### config.mk
export PLATFORM = ihp-sg13g2
export DESIGN_NAME = coeff_mul_seq
export DESIGN_NICKNAME = d
export VERILOG_FILES = /design/src/rtl/multiplier_pkg.sv /design/src/rtl/coeff_mul_seq.sv
export SDC_FILE = /design/constraint.sdc
export NUM_CORES = 1
export LEC_CHECK = 0
export BUFFER_PORTS_ARGS = -buffer_cell sg13g2_buf_4
export CAP_MARGIN = 5
export CORE_MARGIN = 30
export CORE_UTILIZATION = 45
export CTS_BUF_LIST = sg13g2_buf_4 sg13g2_buf_8
export DETAILED_ROUTE_END_ITERATION = 12
export HOLD_SLACK_MARGIN = 0.12
export SLEW_MARGIN = 20
export SYNTH_ARGS = -nofsm -noshare
export SYNTH_HDL_FRONTEND = slang
export SYNTH_SLANG_ARGS = --single-unit
export TNS_END_PERCENT = 20
### constraint.sdc
create_clock -name clk_i -period 2.47 [get_ports clk_i]
set_clock_uncertainty 0.05 [all_clocks]
set_input_delay 0 -clock clk_i [delete_from_list [all_inputs] [get_ports clk_i]]
set_output_delay 0 -clock clk_i [all_outputs]
set_load 0.01 [all_outputs]
### src/rtl/multiplier_pkg.sv
// Shared widths and FSM state type for the sequential multiplier and its
// downstream modular reduction stage.
package multiplier_pkg;

    localparam int OP_WIDTH    = 16;
    localparam int DATA_LENGTH = 32;

    typedef enum logic [1:0] {
        IDLE = 2'd0,
        MUL  = 2'd1,
        DONE = 2'd2
    } state_e;

endpackage

### src/rtl/coeff_mul_seq.sv
// Radix-2 shift-add unsigned multiplier with a fixed latency of OP_WIDTH+1 cycles.
// It produces one product per OP_WIDTH+2 cycles and feeds the reduction stage.
module coeff_mul_seq #(
    parameter int OP_WIDTH    = multiplier_pkg::OP_WIDTH,
    parameter int DATA_LENGTH = multiplier_pkg::DATA_LENGTH
) (
    input  logic                   clk_i,
    input  logic                   rst_i,
    input  logic                   start_i,
    input  logic [OP_WIDTH-1:0]    a_i,
    input  logic [OP_WIDTH-1:0]    b_i,
    output logic [DATA_LENGTH-1:0] product_o,
    output logic                   valid_o,
    output logic                   busy_o
);
    import multiplier_pkg::*;

    localparam int ACC_W = 2 * OP_WIDTH;
    localparam int CNT_W = $clog2(OP_WIDTH) + 1;
    localparam logic [CNT_W-1:0] LAST_CNT = CNT_W'(OP_WIDTH - 1);

    if (DATA_LENGTH < 2 * OP_WIDTH) begin : g_width_check
        $error("coeff_mul_seq: DATA_LENGTH must be at least 2*OP_WIDTH");
    end

    state_e                   state_q, state_d;
    logic [ACC_W-1:0]         a_q, a_d;
    logic [OP_WIDTH-1:0]      b_q, b_d;
    logic [ACC_W-1:0]         acc_q, acc_d;
    logic [CNT_W-1:0]         cnt_q, cnt_d;
    logic [DATA_LENGTH-1:0]   product_q, product_d;
    logic [ACC_W-1:0]         acc_sum;

    // Next-state logic: operand latch in IDLE, one shift-add step per MUL cycle
    always_comb begin
        state_d   = state_q;
        a_d       = a_q;
        b_d       = b_q;
        acc_d     = acc_q;
        cnt_d     = cnt_q;
        product_d = product_q;
        // The accumulator is 2*OP_WIDTH wide, so this sum never wraps.
        acc_sum   = acc_q + (b_q[0] ? a_q : {ACC_W{1'b0}});

        case (state_q)
            IDLE: begin
                if (start_i) begin
                    state_d = MUL;
                    a_d     = ACC_W'(a_i);
                    b_d     = b_i;
                    acc_d   = {ACC_W{1'b0}};
                    cnt_d   = {CNT_W{1'b0}};
                end else begin
                    state_d = IDLE;
                end
            end
            MUL: begin
                acc_d = acc_sum;
                a_d   = a_q << 1;
                b_d   = b_q >> 1;
                cnt_d = cnt_q + CNT_W'(1);
                if (cnt_q == LAST_CNT) begin
                    state_d   = DONE;
                    product_d = DATA_LENGTH'(acc_sum);
                end else begin
                    state_d = MUL;
                end
            end
            DONE: begin
                state_d = IDLE;
            end
            default: begin
                state_d = IDLE;
            end
        endcase
    end

    // State and datapath registers with synchronous reset
    always_ff @(posedge clk_i) begin
        if (rst_i) begin
            state_q   <= IDLE;
            a_q       <= {ACC_W{1'b0}};
            b_q       <= {OP_WIDTH{1'b0}};
            acc_q     <= {ACC_W{1'b0}};
            cnt_q     <= {CNT_W{1'b0}};
            product_q <= {DATA_LENGTH{1'b0}};
        end else begin
            state_q   <= state_d;
            a_q       <= a_d;
            b_q       <= b_d;
            acc_q     <= acc_d;
            cnt_q     <= cnt_d;
            product_q <= product_d;
        end
    end

    assign product_o = product_q;
    assign valid_o   = (state_q == DONE);
    assign busy_o    = (state_q != IDLE);

endmodule

======== After elaboration in Yosys (flattened, before gate mapping) ========
Index checks and enable logic that the tools add are counted.
Widths: inputs -> output; s select.
storage, ports and cells
  bits in registers ....................... 119
  input bits .............................. 35
  output and inout bits ................... 34
  word-level logic and storage cells ...... 29
operators by class
  $add $sub $neg .......................... 2
  eq/ne operators ......................... 4
  muxes and demuxes ....................... 12
  reductions and logical operators ........ 5
operators with widths
  kind                 number
  $pmux 32 s2          2
  $mux 32              3
  $add 32x32->32       1
  $pmux 16 s2          1
  $mux 16              1
  $pmux 5 s2           1
  $add 5x1->5 const B  1
  $eq 5x4->1 const B   1
  $mux 5               1
  $pmux 2 s2           1
  $reduce_and 2->1     2
  $reduce_bool 2->1    2
  $eq 2x1->1 const B   1
  $eq 2x2->1 const B   1
  $logic_not 2->1      1
  $mux 2               1
  $ne 2x2->1 const B   1
  $mux 1               1

======== Longest topological paths before layout ========
Gate-level depths: netlist of run 1.
  word-level depth ........................ 3
  gate-level depth with buffers ........... 16

======== Worst setup path before layout of run 1 ========
Ideal clock, no wire load.
  path kind ............................... flip-flop to flip-flop
  start point ............................. register acc_q[8]
  end point ............................... register acc_q[30]
  setup time .............................. 0.121 ns
  arrival ................................. 1.749 ns
  setup slack ............................. 0.550 ns
  cell stages (with the launch flop) ...... 15
  path buffers ............................ 2
  path through ............................ dfrbpq_1 buf_16 nand2_2 a221oi_1 a22oi_1 or4_1 a21oi_2 nand3_1 buf_4 nand3_1 a21oi_2 or4_1 and4_1 or4_1 nand3_1
on the way
  word-level cells in the longest chain between the ends .. 2
ends and longest elaborated chain
  item                      RTL line             RTL
  start: declaration        coeff_mul_seq.sv:29  logic [ACC_W-1:0] acc_q, acc_d;
  start signal: assignment  coeff_mul_seq.sv:84  acc_q <= {ACC_W{1'b0}};
  $add 32x32->32            coeff_mul_seq.sv:43  acc_sum = acc_q + (b_q[0] ? a_q : {ACC_W{1'b0}});
  $pmux 32 s2               coeff_mul_seq.sv:45  case (state_q)
No other way between the ends.
A chain may end at the register's enable or synchronous reset.

======== Final worst setup path of run 1 ========
  start point ............................. register b_q[0]
  end point ............................... register acc_q[20]
on the way
  word-level cells in the longest chain between the ends .. 3
ends and longest elaborated chain
  item                      RTL line             RTL
  start: declaration        coeff_mul_seq.sv:28  logic [OP_WIDTH-1:0] b_q, b_d;
  start signal: assignment  coeff_mul_seq.sv:83  b_q <= {OP_WIDTH{1'b0}};
  $mux 32                   coeff_mul_seq.sv:43
  $add 32x32->32            coeff_mul_seq.sv:43
  $pmux 32 s2               coeff_mul_seq.sv:45
No other way between the ends.

==> impl_metrics.csv, run 1 <==
group,metric,value,unit
floorplan,die_width,242,um
synthesis,synth_warnings,1,
synthesis,synth_area_per_cell,14.2,sq um
floorplan,core,32900,sq um
final_layout,antenna-diode-count,0,
synthesis,ys_ff_latch,119,
detailed_routing,route.antenna.remaining_nets,0,
detailed_routing,detailroute.wirelength.metal3,15.0,mm
final_layout,filler_cell_count,1894,
timing,period_needed,2.30,ns
floorplan,floorplan.die_area,58600,sq um
synthesis,yosys.cell_count.top_type,"o21ai_1",
setup_path,timing.critical_path.cells,"buf_1 > nand2_1 > a21oi_1 > a22oi_1 > or4_1 > a21oi_2 > nand3_1 > buf_1 > nand2_2 > o21ai_1 > and3_1 > o21ai_1 > a21o_1 > mux2_1",
synthesis,synth_top_area_share,0.391,
floorplan,std_cell_rows,48,
detailed_routing,drc_errors,0,
floorplan,die_height,242,um
pwr,vdd_ir_drop_max,4.43,mV
pwr,power-per-cell-area,288,nW/um^2
hold_path,type_of_the_most_critical_hold_path,"primary input to flop",
final_layout,flow.area_growth_from_synthesis,21.5,%
synthesis,post_synth_main_area_contributors,"dfrbpq_1 (39%), o21ai_1 (7.7%), nor2_1 (5.7%)",
global_routing,grt_first_pass_wirelength,50.7,mm
floorplan,well_tap_cell_count,0,
global_routing,grt_usage,0.0731,
timing,timing_max_transition_violations_final,0,
clock_tree,htree_num_levels,5,
final_layout,drive_gt1_frac,0.0979,
clock_tree,cts.reportedPaths.clkPinSlew,0.03,ns
timing,setup_repair_after_global_routing_missed_its_margin,"false",
placement,dp_hpwl,24.4,mm
final_layout,multi_input_area,7470,sq um
timing,timing.fmax,435,MHz
synthesis,synthXorXnorAreaFrac,0.0574,
detailed_routing,wire_length_after_detailed_routing,32.1,mm
clock_tree,cts_buffers,49,
synthesis,synth.cell_area,14900,sq um
job,max_cap_violations,0,
detailed_routing,initialDrtViolationCount,370,
detailed_routing,detailed_router_iteration_count_before_antenna_repair,4,
global_routing,globalRouteOverflowTotal,0,
synthesis,ys_top_cells_by_count,"o21ai_1 (127), dfrbpq_1 (119), nor2_1 (118), nand2_1 (105), a21oi_1 (83)",
setup_path,endpoint_type_of_the_worst_setup_path,"flop",
synthesis,synth_cell_type_count,39,
timing,fin_crit_sh,0.932,
run_status,status,"finished, violations left",
setup_path,worst_setup_path_start_kind,"flop",
setup_path,regToRegSetupSlack,0.17,ns
pwr,p_total,5220,uW
run_status,failed_checks,"max-fanout violations",
final_layout,layout.area.seq,5830,sq um
detailed_routing,detailroute.via_count,7877,
floorplan,floorplan.initialDensity,0.453,
clock_tree,cts.sinks,119,
clock_tree,tritoncts,"done",
setup_path,worstPathMaxFanout,8,
timing,drv_fanout,1,
timing,final_setup_violations,0,
timing,fin_tns_setup,0,ns
setup_path,critPathBufInv,2,
clock_tree,clock_tree.buffer_depth,3,
global_routing,via_count_of_the_first_global_routing_pass,8039,
synthesis,post_synth_inst_count,1051,
final_layout,final_net_count,1366,
synthesis,post-synth-top-area-cell,"dfrbpq_1",
detailed_routing,vias_per_cell,5.89,
detailed_routing,wl_per_cell,24.0,um
setup_path,critPathKind,"flop to flop",
setup_path,worst_path_max_delay_cell,"dfrbpq_1",
synthesis,synth_compound_area_frac,0.215,
timing,finalHoldViolations,0,
setup_path,arrival,2.43,ns
setup_path,timing.critical_path.slowest_cell_delay,0.28,ns
synthesis,synthSimpleGateAreaFrac,0.219,
floorplan,io_pins,69,
pwr,leakage,1.02,uW
detailed_routing,route.metal4.wl,959,um
placement,buffer_ports.inserted,68,
clock_tree,insertion_delay,0.30,ns
placement,placedInstanceArea,16200,sq um
placement,gp_routability_congestion,0.489,
detailed_routing,metal2_length,16.1,mm
timing,slew_headroom,0.777,
setup_path,critical-path-top-delay-family,"compound AO/OA/AOI/OAI gates",
synthesis,ys.flop_type,"dfrbpq_1",
synthesis,synth_sequential_area_ratio,0.391,
global_routing,grt_antenna_before_repair,0,
synthesis,share_of_synthesized_area_spent_on_multiplexers,0.00852,
global_routing,grt_max_degree,17,
timing,tightest_slew,0.560,ns
final_layout,stdcell_area,18100,sq um
setup_path,worst_ep_required_time,2.60,ns
clock_tree,clock-root-buffer,"buf_8",
synthesis,largest_family_of_logic_cells_by_synthesized_area,"simple AND/OR/NAND/NOR gates",
## path summary, 6_finish.rpt
kind	startpoint	endpoint	depth (start not counted)
worst max register to register	b_q[0]	acc_q[20]	14
worst min-delay path	rst_i	acc_q[4]	3
worst max-delay path	b_q[0]	acc_q[20]	14
worst min register to register	product_o[7]	product_o[7]	2
## tightest hold or removal path: cells and delay by family
family	cells	cell delay, ns
AND/OR/NAND/NOR	1	0.04
buffers and inverters	2	0.47
## registers in the layout (all words and copies together) (netlist names)
register / count
a_q: 32
acc_q: 32
b_q: 16
cnt_q: 5
product_o: 32
state_q: 2
## cell type report
type,instances,share of cell area
Clock inverter,9,0.00270
Timing Repair Buffer,218,0.136
Tie cell,119,0.0477
Multi-Input combinational cell,772,0.412
Clock buffer,49,0.0638
Sequential cell,119,0.322
Inverter,52,0.0160
## report_power, final
part	total, uW	switching, uW	internal (uW)
Clock	2170	706	1460
Combinational	348	200	148
Sequential	2710	35.5	2670
## cell usage in the layout, fill, tap and decap left out, types with 2 or more instances in the layout
cell and n:
o21ai_1 127, dfrbpq_1 119, tiehi 119, nor2_1 118
buf_1 107, nand2_1 105, a21oi_1 83, buf_4 68
a22oi_1 60, inv_1 59, buf_8 49, dlygate4sd3_1 43
nand3_1 34, xnor2_1 31, xor2_1 28, a221oi_1 26
and2_1 24, nand2b_1 21, nor3_1 19, a21o_1 16
or2_1 11, nor2b_1 11, nand4_1 10, nor4_1 7
and3_1 7, mux2_1 7, nand3b_1 6, a21oi_2 5
or4_1 4, nand2_2 3, and4_1 3, or3_1 2
## through the flow
step,util,worst slack [ns],instances,hold slack (ns)
6_report,0.550,0.169,1338,0.200
5_1_grt,0.550,0.00789,1338,0.178
4_1_cts,0.550,0.177,1337,0.178
3_5_place_dp,0.492,0.191,1236,0.137
3_3_place_gp,0.492,0.253,1236,0.133
2_1_floorplan,-,0.550,1169,0.0643
## metal layers
layer / share of wire / global-route usage / vias up
Metal3: 0.47 / 0.124 / 137
Metal1: - / - / 4152
Metal4: 0.030 / 0.000668 / 5
Metal5: 0.0012 / 0 / -
Metal2: 0.50 / 0.173 / 3583
## logic make-up (layout without fill, tap and decap cells)
group,Yosys count,after routing
muxes,7,7
other,1,119
buffers and inverters,159,328
AOI/OAI and AO/OA,317,317
and+or+nand+nor,389,389
xor gates and xnor gates,59,59
DFF,119,119
## repair_timing
| item | CTS | global route |
|---|---|---|
| hold buffers | 43 | 0 |
| hold endpoints to repair | 50 | 0 |
| resized for setup | 0 | 0 |
| setup endpoints to repair | 0 | 1 |
| setup buffers | 0 | 1 |
Power figures use the tool's default switching activity.
==> run 2: changes to the inputs <==
Settings changed: CORE_ASPECT_RATIO set to 0.7.
==> run 2 against run 1 <==
Effect of this change: the flow still finishes with violations (max-fanout violations); combinational power up 3%; global-route usage up 0.13 points; register-to-register slack about the same; worst setup slack worse by 0.0091 ns; sequential share of layout area down 0.33 points; wire length up 2.7%; critical path depth down 1; largest cell class unchanged.
==> impl_metrics.csv, run 2 (synthesis results as in run 1) <==
group,metric,value,unit
run_status,status,"finished, violations left",
run_status,failed_checks,"max-fanout violations",
final_layout,layout.area.seq,5830,sq um
final_layout,antenna-diode-count,0,
final_layout,filler_cell_count,1858,
timing,fin_crit_sh,0.935,
timing,period_needed,2.31,ns
pwr,power.combinational.fraction,0.069,
clock_tree,cts.sinks,119,
timing,final_setup_violations,0,
placement,placed_cells,1237,
setup_path,timing.critical_path.slowest_cell_delay,0.24,ns
setup_path,critPathMostFrequentCell,"o21ai_1",
placement,detailedPlace.worstSlack,0.0503,ns
final_layout,final_net_count,1379,
final_layout,layout.core_utilization,0.558,
global_routing,globalRouteOverflowTotal,0,
final_layout,final_cell_mix,"o21ai_1 (127), tiehi (119), nor2_1 (118), dfrbpq_1 (118), buf_1 (108)",
job,max_cap_violations,0,
detailed_routing,detailroute.via_count,7970,
global_routing,grt_first_pass_wirelength,52.3,mm
clock_tree,clock_tree.buffer_depth,3,
detailed_routing,initialDrtViolationCount,377,
setup_path,worst_setup_path_start_kind,"flop",
setup_path,endpoint_type_of_the_worst_setup_path,"flop",
setup_path,timing.critical_path.cells,"or2_1 > a221oi_1 > nor4_1 > a22oi_1 > a21oi_1 > o21ai_1 > buf_1 > nand3_1 > a21oi_2 > or4_1 > and4_1 > mux2_1 > o21ai_1",
placement,gp_routability_congestion,0.505,
final_layout,flow.area_growth_from_synthesis,22.8,%
final_layout,multi_input_area,7490,sq um
pwr,sequentialPowerShare,0.519,
pwr,cellInternalPower,4290,uW
timing,drv_fanout,1,
pwr,pwr-share-clk,0.413,
timing,postLayoutSetupSlackWorst,0.160,ns
hold_path,hold_depth,2,
pwr,total_switching_power,933,uW
clock_tree,cts_buffers,49,
floorplan,core,32800,sq um
final_layout,layout_cells_excl_fill,1351,
placement,buffer_ports.inserted,68,
setup_path,worstPathMaxFanout,8,
timing,tightest_slew,0.400,ns
detailed_routing,metal2_length,15.8,mm
pwr,leakage,1.01,uW
pwr,swShare,0.179,
detailed_routing,wire_length_after_detailed_routing,32.9,mm
pwr,vdd_ir_drop_max,5.42,mV
clock_tree,insertion_delay,0.31,ns
timing,hold_slack,0.238,ns
final_layout,final_common_cell,"o21ai_1",
detailed_routing,wl_per_cell,24.4,um
setup_path,critPathKind,"flop to flop",
timing,finalHoldViolations,0,
timing,slew_headroom,0.840,
floorplan,die_height,212,um
detailed_routing,detailed_router_iteration_count_before_antenna_repair,5,
clock_tree,clock-root-buffer,"buf_8",
floorplan,well_tap_cell_count,0,
clock_tree,tritoncts,"done",
global_routing,grt_antenna_before_repair,0,
global_routing,grt_usage,0.0744,
detailed_routing,route.metal4.wl,891,um
global_routing,via_count_of_the_first_global_routing_pass,8346,
detailed_routing,vias_per_cell,5.90,
pwr,power-per-cell-area,285,nW/um^2
placement,dp_hpwl,25.0,mm
timing,timing_max_transition_violations_final,0,
floorplan,std_cell_rows,40,
floorplan,floorplan.die_area,58900,sq um
setup_path,ff2ff_path_depth,13,
setup_path,worst_ep_required_time,2.60,ns
timing,timing.fmax,433,MHz
final_layout,drive_gt1_frac,0.103,
floorplan,io_pins,69,
floorplan,die_width,278,um
setup_path,worst_path_max_delay_cell,"a21oi_2",
detailed_routing,drc_errors,0,
clock_tree,cts.reportedPaths.clkPinSlew,0.02,ns
detailed_routing,route.antenna.remaining_nets,0,
setup_path,arrival,2.44,ns
hold_path,type_of_the_most_critical_hold_path,"flop to flop",
global_routing,grt_max_degree,17,
floorplan,floorplan.initialDensity,0.455,
detailed_routing,detailroute.wirelength.metal3,16.2,mm
clock_tree,htree_num_levels,5,
-- run 2: power by group through the flow --
stage / combinational [uW] / sequential (uW) / clock [uW]
global route: 400 / 2710 / 2270
CTS: 354 / 2710 / 2180
global placement: 291 / 2730 / 0
floorplan: 252 / 2710 / 0
finish: 360 / 2710 / 2160
detailed placement: 293 / 2730 / 0
-- run 2: final cells by class --
| type | count | area share |
|---|---|---|
| clock buffer | 49 | 0.0631 |
| clock inverter | 9 | 0.00267 |
| inverter | 52 | 0.0158 |
| multi-input combinational | 772 | 0.409 |
| sequential | 119 | 0.318 |
| tie | 119 | 0.0471 |
| timing repair buffer | 231 | 0.144 |
-- run 2: repair_timing --
| item | 4_1_cts | 5_1_grt |
|---|---|---|
| resized for setup | 0 | 5 |
| setup endpoints to repair | 0 | 19 |
| setup buffers | 0 | 6 |
| hold buffers | 50 | 0 |
| hold endpoints to repair | 61 | 0 |
-- run 2: final timing paths --
check	from	endpoint	slack (ns)
worst max-delay path	a_q[12]	product_o[30]	0.16
worst min-delay path	product_o[21]	product_o[21]	0.24
worst max register to register	a_q[12]	product_o[30]	0.16
worst min register to register	product_o[21]	product_o[21]	0.24
-- run 2: metrics by stage --
| step | area [sq um] | TNS (ns) | power, uW |
|---|---|---|---|
| 2_1_floorplan | 15800 | 0 | 2960 |
| 5_1_grt | 18300 | -0.0469 | 5390 |
| 3_3_place_gp | 16200 | 0 | 3020 |
| 3_5_place_dp | 16200 | 0 | 3020 |
| 6_report | 18300 | 0 | 5220 |
| 4_1_cts | 18200 | 0 | 5240 |
-- run 2: metal layers --
metal   up-vias  track usage  part of all wire
Metal5        -            0            0.0016
Metal2     3622        0.162              0.48
Metal3      168        0.136              0.49
Metal1     4169            -                 -
Metal4       11      0.00154             0.027
-- run 2: critical path, delay by kind of cell (launching register included) --
kind	cells	cell delay, ns
compound gates	6	0.81
buf+inv	1	0.18
flops	1	0.21
mux	1	0.18
simple gates	5	0.75
==> run 3: changes to the inputs <==
--- a/config.mk
+++ b/config.mk
@@ -11,3 +11,3 @@
 export CORE_MARGIN = 30
-export CORE_UTILIZATION = 45
+export CORE_UTILIZATION = 46
 export CTS_BUF_LIST = sg13g2_buf_4 sg13g2_buf_8
==> constraint.sdc (replaced) <==
create_clock -name clk_i -period 2.47 [get_ports clk_i]
set_clock_uncertainty 0.05 [all_clocks]
set_input_delay 0.1235 -clock clk_i [delete_from_list [all_inputs] [get_ports clk_i]]
set_output_delay 0.1235 -clock clk_i [all_outputs]
set_load 0.01 [all_outputs]
==> run 3 against run 2 <==
Effect of this change: the flow still finishes with violations (max-fanout violations); die area is 1.6% lower; register-to-register slack about the same; global-route usage is essentially flat; critical path type unchanged; via count down 0.61%; wire length down 0.81%.
==> impl_metrics.csv, run 3 (synthesis results as in run 1) <==
group,metric,value,unit
run_status,status,"finished, violations left",
run_status,failed_checks,"max-fanout violations",
floorplan,floorplan.die_area,58000,sq um
detailed_routing,detailed_router_iteration_count_before_antenna_repair,5,
setup_path,worst_setup_path_start_kind,"flop",
final_layout,multi_input_area,7470,sq um
final_layout,flow.area_growth_from_synthesis,21.1,%
global_routing,grt_antenna_before_repair,0,
setup_path,critPathKind,"flop to flop",
final_layout,antenna-diode-count,0,
timing,finalHoldViolations,0,
placement,gp_routability_congestion,0.497,
placement,dp_hpwl,25.1,mm
detailed_routing,wire_length_after_detailed_routing,32.7,mm
global_routing,grt_usage,0.0741,
final_layout,drive_gt1_frac,0.103,
timing,final_setup_violations,0,
timing,setup_repair_after_global_routing_missed_its_margin,"true",
timing,drv_fanout,1,
placement,placedInstanceArea,16300,sq um
pwr,power-per-cell-area,287,nW/um^2
timing,slew_headroom,0.834,
setup_path,arrival,2.43,ns
floorplan,floorplan.initialDensity,0.472,
detailed_routing,route.antenna.remaining_nets,0,
floorplan,core,31600,sq um
timing,tightest_slew,0.417,ns
final_layout,final_net_count,1366,
clock_tree,clock_tree.buffer_depth,3,
detailed_routing,vias_per_cell,5.92,
timing,fin_tns_setup,0,ns
timing,fin_crit_sh,0.934,
pwr,leakage,0.941,uW
final_layout,layout.area.seq,5830,sq um
setup_path,endpoint_type_of_the_worst_setup_path,"flop",
clock_tree,cts.reportedPaths.clkPinSlew,0.03,ns
global_routing,grt_first_pass_wirelength,51.5,mm
placement,buffer_ports.inserted,68,
setup_path,worstPathMaxFanout,8,
clock_tree,tritoncts,"done",
final_layout,final_cell_mix,"o21ai_1 (127), dfrbpq_1 (119), tiehi (119)",
detailed_routing,initialDrtViolationCount,295,
floorplan,well_tap_cell_count,0,
final_layout,layout.core_utilization,0.571,
hold_path,type_of_the_most_critical_hold_path,"primary input to flop",
timing,timing_max_transition_violations_final,0,
global_routing,via_count_of_the_first_global_routing_pass,8115,
clock_tree,insertion_delay,0.30,ns
floorplan,io_pins,69,
floorplan,die_height,211,um
clock_tree,htree_num_levels,5,
detailed_routing,wl_per_cell,24.4,um
clock_tree,cts_buffers,49,
pwr,vdd_ir_drop_max,6.17,mV
detailed_routing,detailroute.via_count,7921,
floorplan,die_width,275,um
final_layout,filler_cell_count,1800,
final_layout,stdcell_area,18100,sq um
global_routing,grt_max_degree,17,
clock_tree,cts.sinks,119,
timing,period_needed,2.31,ns
job,max_cap_violations,0,
floorplan,std_cell_rows,39,
clock_tree,clock-root-buffer,"buf_8",
setup_path,worst_ep_required_time,2.59,ns
detailed_routing,drc_errors,0,
final_layout,final_common_cell,"o21ai_1",
timing,timing.fmax,433,MHz
global_routing,globalRouteOverflowTotal,0,
run 3: cell count changes in the layout (fill, tap and decap cells not counted):
cell           previous run  this run
nor2_1                  118       117
dfrbpq_2                  1         0
dlygate4sd3_1            50        33
nor2_2                    1         2
buf_1                   108       111
dfrbpq_1                118       119
nor4_1                    5         7
nor4_2                    2         0
buf_4                    69        70
run 3: cell type report:
class                      count  area share
clock buffer                  49      0.0640
clock inverter                 9     0.00271
inverter                      52      0.0161
multi-input combinational    772       0.414
sequential                   119       0.323
tie                          119      0.0478
timing repair buffer         218       0.133
run 3: worst paths after layout:
| kind | startpoint | endpoint | slack (ns) | depth (start not counted) |
|---|---|---|---|---|
| max | b_q[0] | product_o[31] | 0.16 | 15 |
| max reg2reg | b_q[0] | product_o[31] | 0.16 | 15 |
| min | start_i | a_q[2] | 0.16 | 4 |
| min reg2reg | product_o[21] | product_o[21] | 0.24 | 2 |
run 3: timing repair:
item,CTS,global route
setup endpoints to repair,0,10
hold endpoints to repair,39,0
gates resized for setup,0,4
hold buffers,33,0
setup buffers,0,4
run 3: power by group:
part / internal (uW) / switching (uW)
logic: 135 / 202
clock network: 1460 / 682
registers: 2670 / 34.1
run 3: critical path: stages (launching register included):
cell      delay, ns
dfrbpq_1       0.26
buf_2          0.18
and2_1         0.12
nand4_1        0.14
o21ai_1        0.08
o21ai_1        0.18
a21oi_2        0.14
nand3_1        0.12
buf_2          0.13
a221oi_1       0.15
o21ai_1        0.16
nand3b_1       0.09
buf_4          0.12
and3_1         0.12
a221oi_1       0.04
a21oi_1        0.10
run 3: routing by layer:
metal   up-vias  GRT usage  wire length (um)
Metal5        -          0                20
Metal4        6   0.000884               840
Metal3      173      0.133             15800
Metal2     3587      0.165             16000
Metal1     4155          -                 -
run 3: through the flow:
stage	power [uW]	instances	setup WS, ns	hold WS (ns)
2_1_floorplan	2960	1169	0.550	0.188
3_3_place_gp	3020	1243	0.167	0.234
3_5_place_dp	3020	1243	0.103	0.240
4_1_cts	5200	1334	0.0873	0.133
5_1_grt	5350	1338	-0.00580	0.163
6_report	5180	1338	0.162	0.159
